<file path="config.mk">
export PLATFORM = ihp-sg13g2
export DESIGN_NAME = load_store_unit
export DESIGN_NICKNAME = d
export VERILOG_FILES = /design/src/rtl/load_store_unit.sv
export SDC_FILE = /design/constraint.sdc
export NUM_CORES = 1
export LEC_CHECK = 0
export BUFFER_PORTS_ARGS = -buffer_cell sg13g2_buf_2
export CAP_MARGIN = 5
export CORE_MARGIN = 20
export CORE_UTILIZATION = 50
export CTS_BUF_LIST = sg13g2_buf_16
export DETAILED_ROUTE_END_ITERATION = 8
export HOLD_SLACK_MARGIN = 0.12
export PLACE_DENSITY = 0.79
export SLEW_MARGIN = 30
export SYNTH_ARGS = -nofsm -noshare
export SYNTH_HDL_FRONTEND = slang
export SYNTH_SLANG_ARGS = --single-unit
export TNS_END_PERCENT = 5
</file>
<file path="constraint.sdc">
create_clock -name clk -period 1.79 [get_ports clk]
set_clock_uncertainty 0.2 [all_clocks]
set_input_delay 0 -clock clk [delete_from_list [all_inputs] [get_ports clk]]
set_output_delay 0 -clock clk [all_outputs]
set_load 0.005 [all_outputs]
</file>
<file path="src/rtl/load_store_unit.sv">
// rtl/load_store_unit.sv - RV32I memory stage: request/ack data-memory port, load extension, error detection
// Optional misalignment trap: define LSU_MISALIGN_TRAP_EN.
module load_store_unit #(
  parameter int TIMEOUT = 255
) (
  input  logic        clk,
  input  logic        reset,
  input  logic        req_valid,
  output logic        req_ready,
  input  logic        is_load,
  input  logic        is_store,
  input  logic [2:0]  funct3,
  input  logic [31:0] addr,
  input  logic [31:0] store_data,
  input  logic [4:0]  rd,
  output logic        done,
  output logic        wb_valid,
  output logic [4:0]  wb_rd,
  output logic [31:0] wb_data,
  output logic        err,
  output logic [1:0]  err_cause,
  output logic        mem_req,
  output logic        mem_we,
  output logic [31:0] mem_addr,
  output logic [31:0] mem_wdata,
  output logic [3:0]  mem_be,
  input  logic        mem_ack,
  input  logic [31:0] mem_rdata
);

  typedef enum logic [1:0] {IDLE, BUSY, RESP} state_t;

  localparam int CW = (TIMEOUT > 0) ? $clog2(TIMEOUT + 1) : 1;

  state_t        state, state_next;
  logic [CW-1:0] wait_cnt;
  logic [1:0]    lat_off;
  logic [2:0]    lat_f3;
  logic [4:0]    lat_rd;
  logic          lat_load;

  logic          req_illegal;
  logic          req_misaligned;
  logic          timeout_hit;
  logic [3:0]    be_calc;
  logic [31:0]   wdata_calc;
  logic [7:0]    byte_sel;
  logic [15:0]   half_sel;
  logic [31:0]   load_ext;

  always_comb begin
    req_illegal = (is_load == is_store)
               || (is_load && (funct3 == 3'b011 || funct3[2:1] == 2'b11))
               || (is_store && funct3 > 3'b010);
`ifdef LSU_MISALIGN_TRAP_EN
    req_misaligned = (funct3[1:0] == 2'b01 && addr[0])
                  || (funct3[1:0] == 2'b10 && addr[1:0] != 2'b00);
`else
    req_misaligned = 1'b0;
`endif
  end

  // Store lane placement; sub-word data is replicated across every lane.
  always_comb begin
    be_calc    = 4'b1111;
    wdata_calc = store_data;
    case (funct3[1:0])
      2'b00: begin
        be_calc    = 4'b0001 << addr[1:0];
        wdata_calc = {4{store_data[7:0]}};
      end
      2'b01: begin
        be_calc    = addr[1] ? 4'b1100 : 4'b0011;
        wdata_calc = {2{store_data[15:0]}};
      end
      default: ;
    endcase
  end

  always_comb begin
    byte_sel = mem_rdata[{lat_off, 3'b000} +: 8];
    half_sel = lat_off[1] ? mem_rdata[31:16] : mem_rdata[15:0];
    case (lat_f3)
      3'b000:  load_ext = {{24{byte_sel[7]}}, byte_sel};
      3'b001:  load_ext = {{16{half_sel[15]}}, half_sel};
      3'b100:  load_ext = {24'd0, byte_sel};
      3'b101:  load_ext = {16'd0, half_sel};
      default: load_ext = mem_rdata;
    endcase
  end

  assign timeout_hit = (TIMEOUT > 0) && ((32'(wait_cnt) + 32'd1) == 32'(TIMEOUT));

  always_comb begin
    state_next = state;
    case (state)
      IDLE: if (req_valid) state_next = (req_illegal || req_misaligned) ? RESP : BUSY;
      BUSY: if (mem_ack || timeout_hit) state_next = RESP;
      RESP: state_next = IDLE;
      default: state_next = IDLE;
    endcase
  end

  always_ff @(posedge clk or negedge reset) begin
    if (!reset) state <= IDLE;
    else        state <= state_next;
  end

  assign req_ready = (state == IDLE);
  assign done      = (state == RESP);

  always_ff @(posedge clk or negedge reset) begin
    if (!reset) begin
      wait_cnt  <= '0;
      lat_off   <= 2'b00;
      lat_f3    <= 3'b000;
      lat_rd    <= 5'd0;
      lat_load  <= 1'b0;
      wb_valid  <= 1'b0;
      wb_rd     <= 5'd0;
      wb_data   <= 32'd0;
      err       <= 1'b0;
      err_cause <= 2'b00;
      mem_req   <= 1'b0;
      mem_we    <= 1'b0;
      mem_addr  <= 32'd0;
      mem_wdata <= 32'd0;
      mem_be    <= 4'b0000;
    end else begin
      case (state)
        IDLE: if (req_valid) begin
          lat_off  <= addr[1:0];
          lat_f3   <= funct3;
          lat_rd   <= rd;
          lat_load <= is_load;
          wait_cnt <= '0;
          if (req_illegal) begin
            err       <= 1'b1;
            err_cause <= 2'b11;
          end else if (req_misaligned) begin
            err       <= 1'b1;
            err_cause <= 2'b01;
          end else begin
            mem_req  <= 1'b1;
            mem_we   <= is_store;
            mem_addr <= {addr[31:2], 2'b00};
            mem_be   <= is_store ? be_calc : 4'b1111;
            if (is_store) mem_wdata <= wdata_calc;
          end
        end
        BUSY: begin
          // Ack has priority over a timeout landing on the same edge.
          if (mem_ack) begin
            mem_req   <= 1'b0;
            mem_we    <= 1'b0;
            err       <= 1'b0;
            err_cause <= 2'b00;
            if (lat_load) begin
              wb_rd    <= lat_rd;
              wb_data  <= load_ext;
              wb_valid <= (lat_rd != 5'd0);
            end
          end else if (timeout_hit) begin
            mem_req   <= 1'b0;
            mem_we    <= 1'b0;
            err       <= 1'b1;
            err_cause <= 2'b10;
          end else begin
            wait_cnt <= wait_cnt + CW'(1);
          end
        end
        RESP: begin
          err      <= 1'b0;
          wb_valid <= 1'b0;
        end
        default: ;
      endcase
    end
  end

endmodule

</file>
# Word level (Yosys, flattened, before mapping)
# Cells that the tools add are included.
[word_totals]
regBits = 130
input_bits = 110
output_inout_bits = 113
word_cells = 99
[op_classes]
add_sub_neg = 2
magnitude_cmp = 1
eq_ne = 19
shifts = 2
n_mux = 35
bitwise = 1
n_reduce_logical = 23
[op_table]
columns = ["cell", "count"]
rows = [
  ["32-bit case mux with 4 select lines", 1],
  ["32-bit case mux with 2 select lines", 1],
  ["32-bit by 6-bit variable part select with 8-bit output", 1],
  ["8-bit two-way mux", 3],
  ["4-bit AND reduction", 5],
  ["16-bit two-way mux", 1],
  ["8-bit case mux with 2 select lines", 1],
  ["2-bit two-way mux", 7],
  ["2-bit inequality test (second input constant)", 7],
  ["1-bit two-way mux", 12],
  ["8-bit by 1-bit adder with 9-bit output (second input constant)", 1],
  ["9-bit by 8-bit equality test with 1-bit output (second input constant)", 1],
  ["3-bit AND reduction", 3],
  ["8-bit by 1-bit adder with 8-bit output (second input constant)", 1],
  ["4-bit two-way mux", 2],
  ["2-bit case mux with 2 select lines", 2],
  ["4-bit case mux with 2 select lines", 1],
  ["3-bit equality test (second input constant)", 2],
  ["1-bit case mux with 2 select lines", 3],
  ["5-bit nonzero test", 1],
  ["2-bit by 1-bit equality test with 1-bit output (second input constant)", 2],
  ["2-bit equality test (second input constant)", 2],
  ["2-bit zero test", 2],
  ["1-bit logical OR", 4],
  ["other kinds (14)", 17],
]

# Longest topological paths before layout
# Gate-level depths: netlist (run 1).
[depth]
depth_word = 8
mapped_depth = 9
mapped_depth_nobuf = 5

# Worst setup path before layout (run 1)
# No wires, ideal clock.
[synth_path]
path_kind = "reg-to-reg"
start = "reg state[0]"
end = "reg mem_be[0]"
setup_ps = 122
arrival_time_ps = 958
required_ps = 1468
path_slack_ps = 511
stages_incl_launch_ff = 10
n_path_buf = 4
period_less_slack_ps = 1279
cell_sequence = "dfrbpq_1 buf_8 or2_1 buf_4 inv_8 nand2_2 nor2_2 buf_8 buf_16 mux2_1"
[synth_between]
elab_chain_cells = 2
[synth_lines]
columns = ["element", "line", "source"]
rows = [
  ["start: declaration", "35", "state_t state, state_next;"],
  ["start signal: assignment", "106", "else state <= state_next;"],
  ["2-bit zero test", "--", ""],
  ["named net req_ready", "9", "output logic req_ready,"],
  ["3-bit AND reduction (no line)", "--", ""],
  ["end signal: assignment", "147", "mem_be <= is_store ? be_calc : 4'b1111;"],
  ["end: declaration", "26", "output logic [3:0] mem_be,"],
]
# The timed path passes the listed nets, and every way through them passes these cells.
# A chain may end at the register's enable or synchronous reset.

# Final worst setup path (run 1)
[layout_path]
start = "reg lat_off[0]"
end = "reg wb_data[6]"
[layout_between]
elab_chain_cells = 2
[layout_lines]
columns = ["element", "line", "source"]
rows = [
  ["start: declaration", "37", "logic [1:0] lat_off;"],
  ["start signal: assignment", "132", "lat_off <= addr[1:0];"],
  ["32-bit by 6-bit variable part select with 8-bit output", "81", "byte_sel = mem_rdata[{lat_off, 3'b000} +: 8];"],
  ["32-bit case mux with 4 select lines", "83", "case (lat_f3)"],
  ["end signal: assignment", "160", "wb_data <= load_ext;"],
  ["end: declaration", "19", "output logic [31:0] wb_data,"],
]
# Every way passes these cells.

==> impl_metrics.env, run 1 <==
export IMPL_ys_seq_area_frac=0.551
export IMPL_r2r_slack_ns=0.003
export IMPL_num_rows=39
export IMPL_synth_common_cells="dfrbpq_1 (130), mux2_1 (107), inv_1 (42)"
export IMPL_final_core_util=0.841
export IMPL_post_synth_main_area_contributors="dfrbpq_1 (55%), mux2_1 (17%), a22oi_1 (3.4%)"
export IMPL_numPortBuffers=220
export IMPL_topRoutingLayerUsed="Metal5"
export IMPL_cp_end_kind="flop"
export IMPL_share_of_post_route_cells_with_drive_strength_above_1=0.280
export IMPL_num_fill_cells=606
export IMPL_initial_core_util=0.517
export IMPL_synth_largest_area_cell="dfrbpq_1"
export IMPL_syn_inst=558
export IMPL_tritoncts_num_sinks=130
export IMPL_drt_total_wl_um=39800
export IMPL_synth_largest_type_area_fraction=0.551
export IMPL_drc=0
export IMPL_ir_worst_vdd_mv=11.1
export IMPL_routed_wl_metal4_um=4010
export IMPL_worst_r2r_startpoint="lat_off[0]"
export IMPL_run_status="finished, violations left"
export IMPL_syn_avg_cell_area_um2=20.7
export IMPL_worstSetupStartpointType="flop"
export IMPL_route_vias_total=6940
export IMPL_final_min_clock_period_ns=1.79
export IMPL_final_hold_viol_count=0
export IMPL_max_slew_worst_pin_slew_ns=0.460
export IMPL_highest_clock_rate_mhz=560
export IMPL_leakage_nw=474
export IMPL_fin_setup_tns_ns=0
export IMPL_synth_seq_cells=130
export IMPL_grt_start_max_net_pins=17
export IMPL_first_iteration_detailed_routing_drc_count=795
export IMPL_synth_yosys_warnings=1
export IMPL_floorplan_tapcells=0
export IMPL_syn2layout_area_growth_pct=62.6
export IMPL_grt_pass1_wl_um=56100
export IMPL_gp_congestion=0.627
export IMPL_yosysUniqueCellTypes=34
export IMPL_dr_wl_metal3_um=15500
export IMPL_post_drt_via_cell_ratio=6.66
export IMPL_hp_class="flop to flop"
export IMPL_slew_violations=0
export IMPL_path_delay_family="buffers and inverters"
export IMPL_period_share=0.998
export IMPL_clkSlewWorstSetupHoldPaths_ns=0.02
export IMPL_grt_overflow=0
export IMPL_vias_in_the_first_global_route=6753
export IMPL_post_drt_wl_per_cell_um=38.2
export IMPL_cts_made_buffers=49
export IMPL_crit_chain="nor2b_2, buf_1, nor2b_2, a221oi_1, dlygate4sd3_1, o21ai_1"
export IMPL_worstSkewPairLatency_ns=0.28
export IMPL_antenna_left=0
export IMPL_grt_setup_unrepaired="yes"
export IMPL_cts_root_buf="buf_16"
export IMPL_synth_most_common_cell="dfrbpq_1"
export IMPL_maxSlewHeadroom=0.816
export IMPL_final_net_count=1152
export IMPL_r2r_worst_path_cells=6
export IMPL_timing_critical_path_buf_inv=2
export IMPL_timing_critical_path_fanout_max=7
export IMPL_clock_tree_buffer_depth=3
export IMPL_finalSetupViolations=0
export IMPL_synth_area_um2=11600
export IMPL_crit_path_top_delay_cell="dlygate4sd3_1"
export IMPL_critPathKind="flop to flop"
export IMPL_core_area_um2=22400
export IMPL_cellPowerDensity_nw_per_um2=747
export IMPL_htree_levels=5
export IMPL_horizontal_die_dimension_um=192
export IMPL_tritoncts="done"
export IMPL_worst_endpoint_required_ns=1.74
export IMPL_min_delay_path_depth=2
export IMPL_number_of_max_fanout_violations_in_the_final_report=1
export IMPL_critical_path_top_cell_by_count="nor2b_2"
export IMPL_cp_slowest_stage_delay_ns=0.43
export IMPL_place_hpwl_um=22000
export IMPL_top_level_ports=223
export IMPL_metal2_length_um=20300
export IMPL_drt_pass1_iter_count=5
export IMPL_whs_endpoint="mem_we"
export IMPL_timing_critical_path_depth=6
export IMPL_diodes=0
export IMPL_hold_path_startpoint="mem_we"
export IMPL_r2r_end="wb_data[6]"
export IMPL_max_cap_violations=0
export IMPL_grt_usage=0.139
export IMPL_synth_flop_cell="dfrbpq_1"
export IMPL_worst_endpoint_arrival_ns=1.73
export IMPL_die_height_um=192
export IMPL_violations="fanout limit"
export IMPL_number_of_antenna_violations_at_the_first_check_in_global_routing=0
export IMPL_die_area_um2=36900
-- cell usage in the layout, fill, tap and decap left out, types with 3 or more instances in the layout --
cell           synthesis  routed
nor2b_1               22      21
buf_1                 17      63
and2_1                 4       4
nand3_1                8       8
or3_1                  3       3
dlygate4sd3_1          0     184
o21ai_1               33      33
mux2_1               107     107
nand2b_1               3       3
nand2_1               19      19
buf_2                 14     227
nor4_1                 3       3
a221oi_1              16      16
buf_16                 3      49
dfrbpq_1             130     129
nor2_1                 6       6
and4_1                 5       5
and3_1                10      10
nor3_1                 4       4
or2_1                  5       4
nand4_1                4       4
a21oi_1               29      29
a22oi_1               36      36
a21o_1                10      10
inv_1                 42      44
nor2b_2                3       4
buf_8                  7       4
-- flip-flops by register name, indices dropped and copies added, names as in the netlist, 2 cells and up --
name / cells
err_cause: 2
lat_off: 2
wait_cnt: 8
mem_be: 4
wb_data: 32
lat_f3: 3
wb_rd: 5
state: 2
mem_addr: 30
lat_rd: 5
mem_wdata: 32
-- cell type report --
class	instances	area, um2	share of cell area
Clock buffer	49	2220	0.118
Clock inverter	2	10.9	0.000579
Inverter	43	247	0.0131
Multi-Input combinational cell	336	4290	0.228
Sequential cell	130	6370	0.339
Tie cell	2	14.5	0.000772
Timing Repair Buffer	480	5640	0.300
-- how the worst max path moves through the flow --
stage / startpoint / endpoint / slack (ns)
final: lat_off[0] / wb_data[6] / 0.003
after global routing: funct3[0] / mem_addr[28] / -0.04
after CTS: lat_off[1] / wb_data[5] / 0.05
after detailed placement: state[0] / wb_data[13] / 0.18
after global placement: state[0] / wb_data[14] / 0.32
after floorplan: state[0] / mem_be[0] / 0.51
-- metal layers --
metal	track usage	vias up
Metal1	-	3060
Metal2	0.370	3387
Metal3	0.186	485
Metal4	0.0258	8
Metal5	0	-
-- cells by family (layout without fill, tap and decap cells) --
family                 Yosys count  after routing  share of synthesized area
buffers and inverters           91            574                     0.0779
AO/OA/AOI/OAI                  124            124                      0.114
XOR/XNOR                         1              1                    0.00126
AND/OR/NAND/NOR                104            104                     0.0878
other                            1              2                   0.000628
multiplexers                   107            107                      0.168
flip-flops                     130            130                      0.551
-- timing repair --
action                                  in CTS  in global routing
setup buffers                                0                  4
hold endpoints to repair                   160                 50
hold buffers                               172                 12
resized for setup                            0                  7
endpoints found under the setup margin       0                 11
-- power by group --
part,switching [W],total [W],internal (W)
logic,0.00121,0.00279,0.00158
registers,0.000534,0.00594,0.00540
clock network,0.00135,0.00531,0.00396
-- tightest hold or removal path: stages (launching register included) --
cell and delay (ns):
dfrbpq_1 0.17, inv_1 0.03, o21ai_1 0.06
-- metrics by stage --
step	setup WS [ns]	cells	hold WS, ns	power (W)	instance area [um2]
2_1_floorplan	0.511	559	-0.103	0.00681	11600
3_3_place_gp	0.319	803	-0.0106	0.00801	13500
3_5_place_dp	0.182	803	-0.0102	0.00809	13500
4_1_cts	0.0532	1026	-0.192	0.0137	18500
5_1_grt	-0.0395	1042	0.123	0.0145	18800
6_report	0.00348	1042	0.104	0.0140	18800
(Power assumes the default switching activity.)
==> inputs of run 2 (changes only) <==
--- a/config.mk
+++ b/config.mk
@@ -5,14 +5,16 @@
 export SDC_FILE = /design/constraint.sdc
 export NUM_CORES = 1
 export LEC_CHECK = 0
+export ABC_AREA = 1
 export BUFFER_PORTS_ARGS = -buffer_cell sg13g2_buf_2
 export CAP_MARGIN = 5
 export CORE_MARGIN = 20
 export CORE_UTILIZATION = 50
 export CTS_BUF_LIST = sg13g2_buf_16
+export CTS_CLUSTER_DIAMETER = 80
 export DETAILED_ROUTE_END_ITERATION = 8
 export HOLD_SLACK_MARGIN = 0.12
-export PLACE_DENSITY = 0.79
+export PLACE_DENSITY = 0.8
 export SLEW_MARGIN = 30
 export SYNTH_ARGS = -nofsm -noshare
 export SYNTH_HDL_FRONTEND = slang
==> constraint.sdc (replaced) <==
create_clock -name clk -period 2 [get_ports clk]
set_clock_uncertainty 0.2 [all_clocks]
set_input_delay 0 -clock clk [delete_from_list [all_inputs] [get_ports clk]]
set_output_delay 0 -clock clk [all_outputs]
set_load 0.005 [all_outputs]
==> run 2 against run 1 <==
Compared with the run above: the flow finishes with violations (fanout limit, setup timing); cell count increased by 7.9%; first-iteration DRC count up 20%; die area decreased by 4.3%; flip-flop and latch count unchanged; synthesized cell count is 5.4% higher; largest cell class unchanged; highest routed layer unchanged; critical endpoint is now wb_data[16]; non-clock buffer count up 39; total power down 0.30%; via count is 15% higher.
==> impl_metrics.env, run 2 <==
export IMPL_worst_endpoint_arrival_ns=2.17
export IMPL_grt_usage=0.149
export IMPL_synth_largest_type_area_fraction=0.583
export IMPL_final_core_util=0.898
export IMPL_cts_root_buf="buf_16"
export IMPL_routed_wl_metal4_um=6810
export IMPL_synth_seq_cells=130
export IMPL_tritoncts="done"
export IMPL_timing_critical_path_fanout_max=8
export IMPL_final_net_count=1234
export IMPL_antenna_left=0
export IMPL_synth_most_common_cell="dfrbpq_1"
export IMPL_hold_path_startpoint="wb_data[1]"
export IMPL_drt_total_wl_um=48000
export IMPL_syn_inst=588
export IMPL_gp_congestion=0.636
export IMPL_first_iteration_detailed_routing_drc_count=954
export IMPL_die_height_um=188
export IMPL_number_of_max_fanout_violations_in_the_final_report=1
export IMPL_run_status="finished, violations left"
export IMPL_max_slew_worst_pin_slew_ns=0.411
export IMPL_r2r_slack_ns=-0.21
export IMPL_post_drt_via_cell_ratio=7.09
export IMPL_syn_avg_cell_area_um2=18.6
export IMPL_grt_setup_unrepaired="yes"
export IMPL_post_dp_cell_area_um2=13000
export IMPL_worstSkewPairLatency_ns=0.28
export IMPL_worst_endpoint_required_ns=1.96
export IMPL_layoutNonFillerInstCount=1124
export IMPL_post_synth_main_area_contributors="dfrbpq_1 (58%), mux2_1 (10%), a21oi_1 (6.1%)"
export IMPL_top_level_ports=223
export IMPL_share_of_post_route_cells_with_drive_strength_above_1=0.267
export IMPL_route_vias_total=7967
export IMPL_worstSetupStartpointType="flop"
export IMPL_ir_worst_vdd_mv=9.05
export IMPL_cts_made_buffers=49
export IMPL_post_drt_wl_per_cell_um=42.7
export IMPL_whs_endpoint="wb_data[1]"
export IMPL_synth_yosys_warnings=1
export IMPL_synth_common_cells="dfrbpq_1 (130), a21oi_1 (73), nand2_1 (69)"
export IMPL_htree_levels=5
export IMPL_hp_class="flop to flop"
export IMPL_leakage_nw=412
export IMPL_cp_end_kind="flop"
export IMPL_core_area_um2=21200
export IMPL_period_share=1.11
export IMPL_num_rows=38
export IMPL_finalPower_w=0.0140
export IMPL_topRoutingLayerUsed="Metal5"
export IMPL_grt_overflow=0
export IMPL_diodes=0
export IMPL_ys_seq_area_frac=0.583
export IMPL_tritoncts_num_sinks=130
export IMPL_violations="fanout limit, setup timing"
export IMPL_fin_worst_hold_slack_ns=0.109
export IMPL_layout_top_registers="mem_wdata x32, wb_data x32, mem_addr x30"
export IMPL_drt_pass1_iter_count=5
export IMPL_final_hold_viol_count=0
export IMPL_clkSlewWorstSetupHoldPaths_ns=0.02
export IMPL_maxSlewHeadroom=0.836
export IMPL_finalSetupViolations=34
export IMPL_floorplan_tapcells=0
export IMPL_die_area_um2=35300
export IMPL_slew_violations=0
export IMPL_highest_clock_rate_mhz=452
export IMPL_placed_cells_incl_taps=838
export IMPL_final_non_filler_cell_area_um2=19000
export IMPL_syn2layout_area_growth_pct=73.9
export IMPL_mostFrequentLayoutCells="buf_2 (227), dlygate4sd3_1 (219), dfrbpq_1 (130)"
export IMPL_numPortBuffers=220
export IMPL_place_hpwl_um=21700
export IMPL_max_cap_violations=0
export IMPL_critPathKind="flop to flop"
export IMPL_yosysUniqueCellTypes=30
export IMPL_horizontal_die_dimension_um=188
export IMPL_synth_flop_cell="dfrbpq_1"
export IMPL_grt_start_max_net_pins=17
export IMPL_clock_tree_buffer_depth=3
export IMPL_metal2_length_um=22600
export IMPL_final_min_clock_period_ns=2.21
export IMPL_cellPowerDensity_nw_per_um2=737
export IMPL_number_of_antenna_violations_at_the_first_check_in_global_routing=0
export IMPL_vias_in_the_first_global_route=7029
export IMPL_mostFrequentLayoutCell="buf_2"
export IMPL_fin_ws_ns=-0.211
export IMPL_initial_core_util=0.516
export IMPL_worst_r2r_startpoint="state[0]"
export IMPL_min_delay_path_depth=1
export IMPL_r2r_end="wb_data[16]"
export IMPL_dr_wl_metal3_um=18400
export IMPL_r2r_worst_path_cells=9
export IMPL_synth_area_um2=10900
export IMPL_grt_pass1_wl_um=59000
export IMPL_drc=0
export IMPL_synth_largest_area_cell="dfrbpq_1"
[run 2: cell count changes after synthesis, sizes merged, moves of 4 or more]
cell   change
inv       +12
o21ai      +6
a21o       -4
buf       -13
or2        -4
a22oi     -20
a21oi     +44
nor2b     -20
and3      -10
nand2     +55
nor2      +51
mux2      -47
and4       -5
[run 2: final cells by class]
type                            count  area [um2]
Multi-Input combinational cell    367        3850
Fill cell                         418        2170
Sequential cell                   130        6370
Clock buffer                       49        2220
Tie cell                            2        14.5
Timing Repair Buffer              519        6230
Inverter                           55         307
Clock inverter                      2        10.9
[run 2: cells by family (layout without fill, tap and decap cells)]
logic type | count (synthesis) | count (layout) | share of synthesized area
and+or+nand+nor | 156 | 156 | 0.113
xor gates and xnor gates | 3 | 3 | 0.00398
DFF | 130 | 130 | 0.583
AOI/OAI and AO/OA | 148 | 148 | 0.134
muxes | 60 | 60 | 0.0996
other | 1 | 2 | 0.000664
buffers and inverters | 90 | 625 | 0.0654
[run 2: repair_timing]
item	in CTS	in global routing
setup endpoints to repair	0	33
setup buffers	0	16
gates resized for setup	0	16
hold endpoints to repair	162	89
hold buffers	179	40
[run 2: how the worst max path moves through the flow]
stage	start	to	slack [ns]	cells after the start
final	state[0]	wb_data[16]	-0.21	9
after global routing	state[0]	wb_data[16]	-0.21	9
after CTS	is_load	mem_wdata[30]	0.02	14
after detailed placement	state[0]	wb_data[2]	0.30	9
after global placement	state[0]	wb_data[4]	0.44	9
after floorplan	wait_cnt[2]	wait_cnt[6]	0.68	8
[run 2: per-stage QoR]
step / setup WS, ns / TNS, ns
final: -0.211 / -2.24
after global routing: -0.212 / -4.03
after CTS: 0.0184 / 0
after detailed placement: 0.295 / 0
after global placement: 0.437 / 0
after floorplan: 0.682 / 0
[run 2: critical path: stages (launching register included)]
cell           delay, ns
dfrbpq_1            0.26
inv_1               0.14
nor2_2              0.19
inv_1               0.17
nor2_2              0.14
inv_4               0.06
buf_1               0.19
a21oi_1             0.17
a21oi_1             0.14
dlygate4sd3_1       0.43
[run 2: report_power, final]
part	total (W)	switching, W	internal, W
logic	0.00344	0.00160	0.00184
clock network	0.00485	0.00130	0.00355
registers	0.00571	0.000632	0.00508
total	0.0140	0.00353	0.0105
[run 2: per-layer routing]
metal	GRT usage	vias to the layer above
Metal4	0.0155	36
Metal3	0.211	866
Metal2	0.394	3885
Metal5	0	-
Metal1	-	3180
==> inputs of run 3 (changes only) <==
--- a/config.mk
+++ b/config.mk
@@ -9,12 +9,12 @@
 export BUFFER_PORTS_ARGS = -buffer_cell sg13g2_buf_2
 export CAP_MARGIN = 5
 export CORE_MARGIN = 20
-export CORE_UTILIZATION = 50
+export CORE_UTILIZATION = 51
 export CTS_BUF_LIST = sg13g2_buf_16
 export CTS_CLUSTER_DIAMETER = 80
 export DETAILED_ROUTE_END_ITERATION = 8
 export HOLD_SLACK_MARGIN = 0.12
-export PLACE_DENSITY = 0.8
+export PLACE_DENSITY = 0.82
 export SLEW_MARGIN = 30
 export SYNTH_ARGS = -nofsm -noshare
 export SYNTH_HDL_FRONTEND = slang
==> run 3 against run 2 <==
Compared with the run above: the run still ends with fanout limit, setup timing unresolved; via count is 6.0% lower; combinational power is 7.8% lower; cell count is 2.2% lower; largest cell class unchanged; largest power group unchanged.
==> impl_metrics.env, run 3 (synthesized netlist as in run 2, its figures left out) <==
export IMPL_post_drt_wl_per_cell_um=39.6
export IMPL_clock_tree_buffer_depth=3
export IMPL_cts_made_buffers=49
export IMPL_diodes=0
export IMPL_grt_usage=0.145
export IMPL_path_delay_family="buffers and inverters"
export IMPL_cp_end_kind="flop"
export IMPL_worst_r2r_startpoint="lat_f3[1]"
export IMPL_tritoncts="done"
export IMPL_die_height_um=186
export IMPL_core_area_um2=21000
export IMPL_drc=0
export IMPL_global_route_peak_usage_layer="Metal2"
export IMPL_grt_pass1_wl_um=54800
export IMPL_crit_start="lat_f3[1]"
export IMPL_finalSetupViolations=7
export IMPL_die_area_um2=34700
export IMPL_final_hold_viol_count=0
export IMPL_max_cap_violations=0
export IMPL_htree_levels=5
export IMPL_vias_in_the_first_global_route=6777
export IMPL_preCtsSetupSlack_ns=0.285
export IMPL_final_net_count=1209
export IMPL_run_status="finished, violations left"
export IMPL_worstSetupStartpointType="flop"
export IMPL_highest_clock_rate_mhz=475
export IMPL_fin_ws_ns=-0.105
export IMPL_worst_endpoint_required_ns=1.97
export IMPL_slew_violations=0
export IMPL_ir_worst_vdd_mv=6.27
export IMPL_cts_root_buf="buf_16"
export IMPL_r2r_slack_ns=-0.11
export IMPL_initial_core_util=0.521
export IMPL_tritoncts_num_sinks=130
export IMPL_syn2layout_area_growth_pct=71.0
export IMPL_numPortBuffers=220
export IMPL_timing_critical_path_fanout_max=8
export IMPL_final_min_clock_period_ns=2.11
export IMPL_groute_layer_metal3_usage=0.195
export IMPL_post_drt_via_cell_ratio=6.82
export IMPL_crit_path_top_delay_cell="dlygate4sd3_1"
export IMPL_leakage_nw=404
export IMPL_horizontal_die_dimension_um=186
export IMPL_gp_congestion=0.614
export IMPL_share_of_post_route_cells_with_drive_strength_above_1=0.267
export IMPL_drt_pass1_iter_count=5
export IMPL_num_fill_cells=461
export IMPL_drt_total_wl_um=43600
export IMPL_top_level_ports=223
export IMPL_gr_layer_usage_metal4=0.0231
export IMPL_max_slew_worst_pin_slew_ns=0.394
export IMPL_mostFrequentLayoutCells="buf_2 (227), dlygate4sd3_1 (212), dfrbpq_1 (130)"
export IMPL_number_of_antenna_violations_at_the_first_check_in_global_routing=0
export IMPL_grt_setup_unrepaired="yes"
export IMPL_mostFrequentLayoutCell="buf_2"
export IMPL_critical_path_top_cell_by_count="buf_1"
export IMPL_hold_path_startpoint="err_cause[0]"
export IMPL_num_rows=38
export IMPL_grt_overflow=0
export IMPL_route_vias_total=7490
export IMPL_metal2_usage=0.384
export IMPL_cellPowerDensity_nw_per_um2=730
export IMPL_hp_class="flop to flop"
export IMPL_violations="fanout limit, setup timing"
export IMPL_antenna_left=0
export IMPL_cts_repair_timing_setup_buffer_count=0
export IMPL_clkSlewWorstSetupHoldPaths_ns=0.02
export IMPL_timing_critical_path_buf_inv=3
export IMPL_grt_start_max_net_pins=17
export IMPL_layout_top_registers="mem_wdata x32, wb_data x32, mem_addr x30"
export IMPL_place_hpwl_um=21500
export IMPL_crit_chain="buf_1, nor3_2, buf_1, nor2_1, nand2_1, a22oi_1, dlygate4sd3_1"
export IMPL_first_iteration_detailed_routing_drc_count=923
export IMPL_final_core_util=0.892
export IMPL_floorplan_tapcells=0
export IMPL_worst_endpoint_arrival_ns=2.07
export IMPL_cp_slowest_stage_delay_ns=0.41
export IMPL_maxSlewHeadroom=0.843
export IMPL_period_share=1.05
export IMPL_number_of_max_fanout_violations_in_the_final_report=1
export IMPL_worstSkewPairLatency_ns=0.29
export IMPL_critPathKind="flop to flop"
run 3: cell types whose count changed in the layout (fill, tap and decap cells not counted), sizes merged:
| cell | delta |
|---|---|
| dlygate4sd3 | -7 |
| buf | -18 |
run 3: worst min-delay path: cells and delay by family, from the launching register on:
family           cells  cell delay (ns)
DFF                  1             0.17
and+or+nand+nor      2             0.08
run 3: timing repair:
item                                    CTS  global route
hold buffers                            178            34
endpoints found under the hold margin   159            35
endpoints found under the setup margin    0            22
resized for setup                         0             5
run 3: path summary, 6_finish.rpt:
check,endpoint,cells after the start
max,wb_data[6],7
min,err_cause[0],2
max reg2reg,wb_data[6],7
min reg2reg,err_cause[0],2
max in group asynchronous,mem_wdata[27],5
min in group asynchronous,wait_cnt[5],2
run 3: area by class of cell:
cell class                      count  area [um2]  area share
Clock inverter                      2        10.9    0.000583
Sequential cell                   130        6370       0.341
Tie cell                            2        14.5    0.000777
Timing Repair Buffer              494        5920       0.317
Inverter                           55         307      0.0164
Multi-Input combinational cell    367        3840       0.206
Clock buffer                       49        2220       0.119
run 3: report_power, final:
group          internal, W  switching [W]  total [W]
Combinational      0.00168        0.00149    0.00317
Sequential         0.00508       0.000573    0.00565
Clock              0.00355        0.00127    0.00481
Total               0.0103        0.00333     0.0136
run 3: per-layer routing:
metal,wire length [um],part of all wire
Metal2,20800,0.48
Metal5,187,0.0043
Metal4,5820,0.13
Metal3,16700,0.38
run 3: through the flow:
stage | total power [W] | cell area [um2] | std cells | TNS, ns | hold WS, ns
2_1_floorplan | 0.00644 | 10900 | 589 | 0 | -0.103
3_3_place_gp | 0.00766 | 13000 | 836 | 0 | -0.0231
3_5_place_dp | 0.00778 | 13000 | 836 | 0 | -0.0192
4_1_cts | 0.0130 | 18100 | 1065 | 0 | -0.213
5_1_grt | 0.0140 | 18700 | 1099 | -0.665 | 0.119
6_report | 0.0136 | 18700 | 1099 | -0.240 | 0.0925
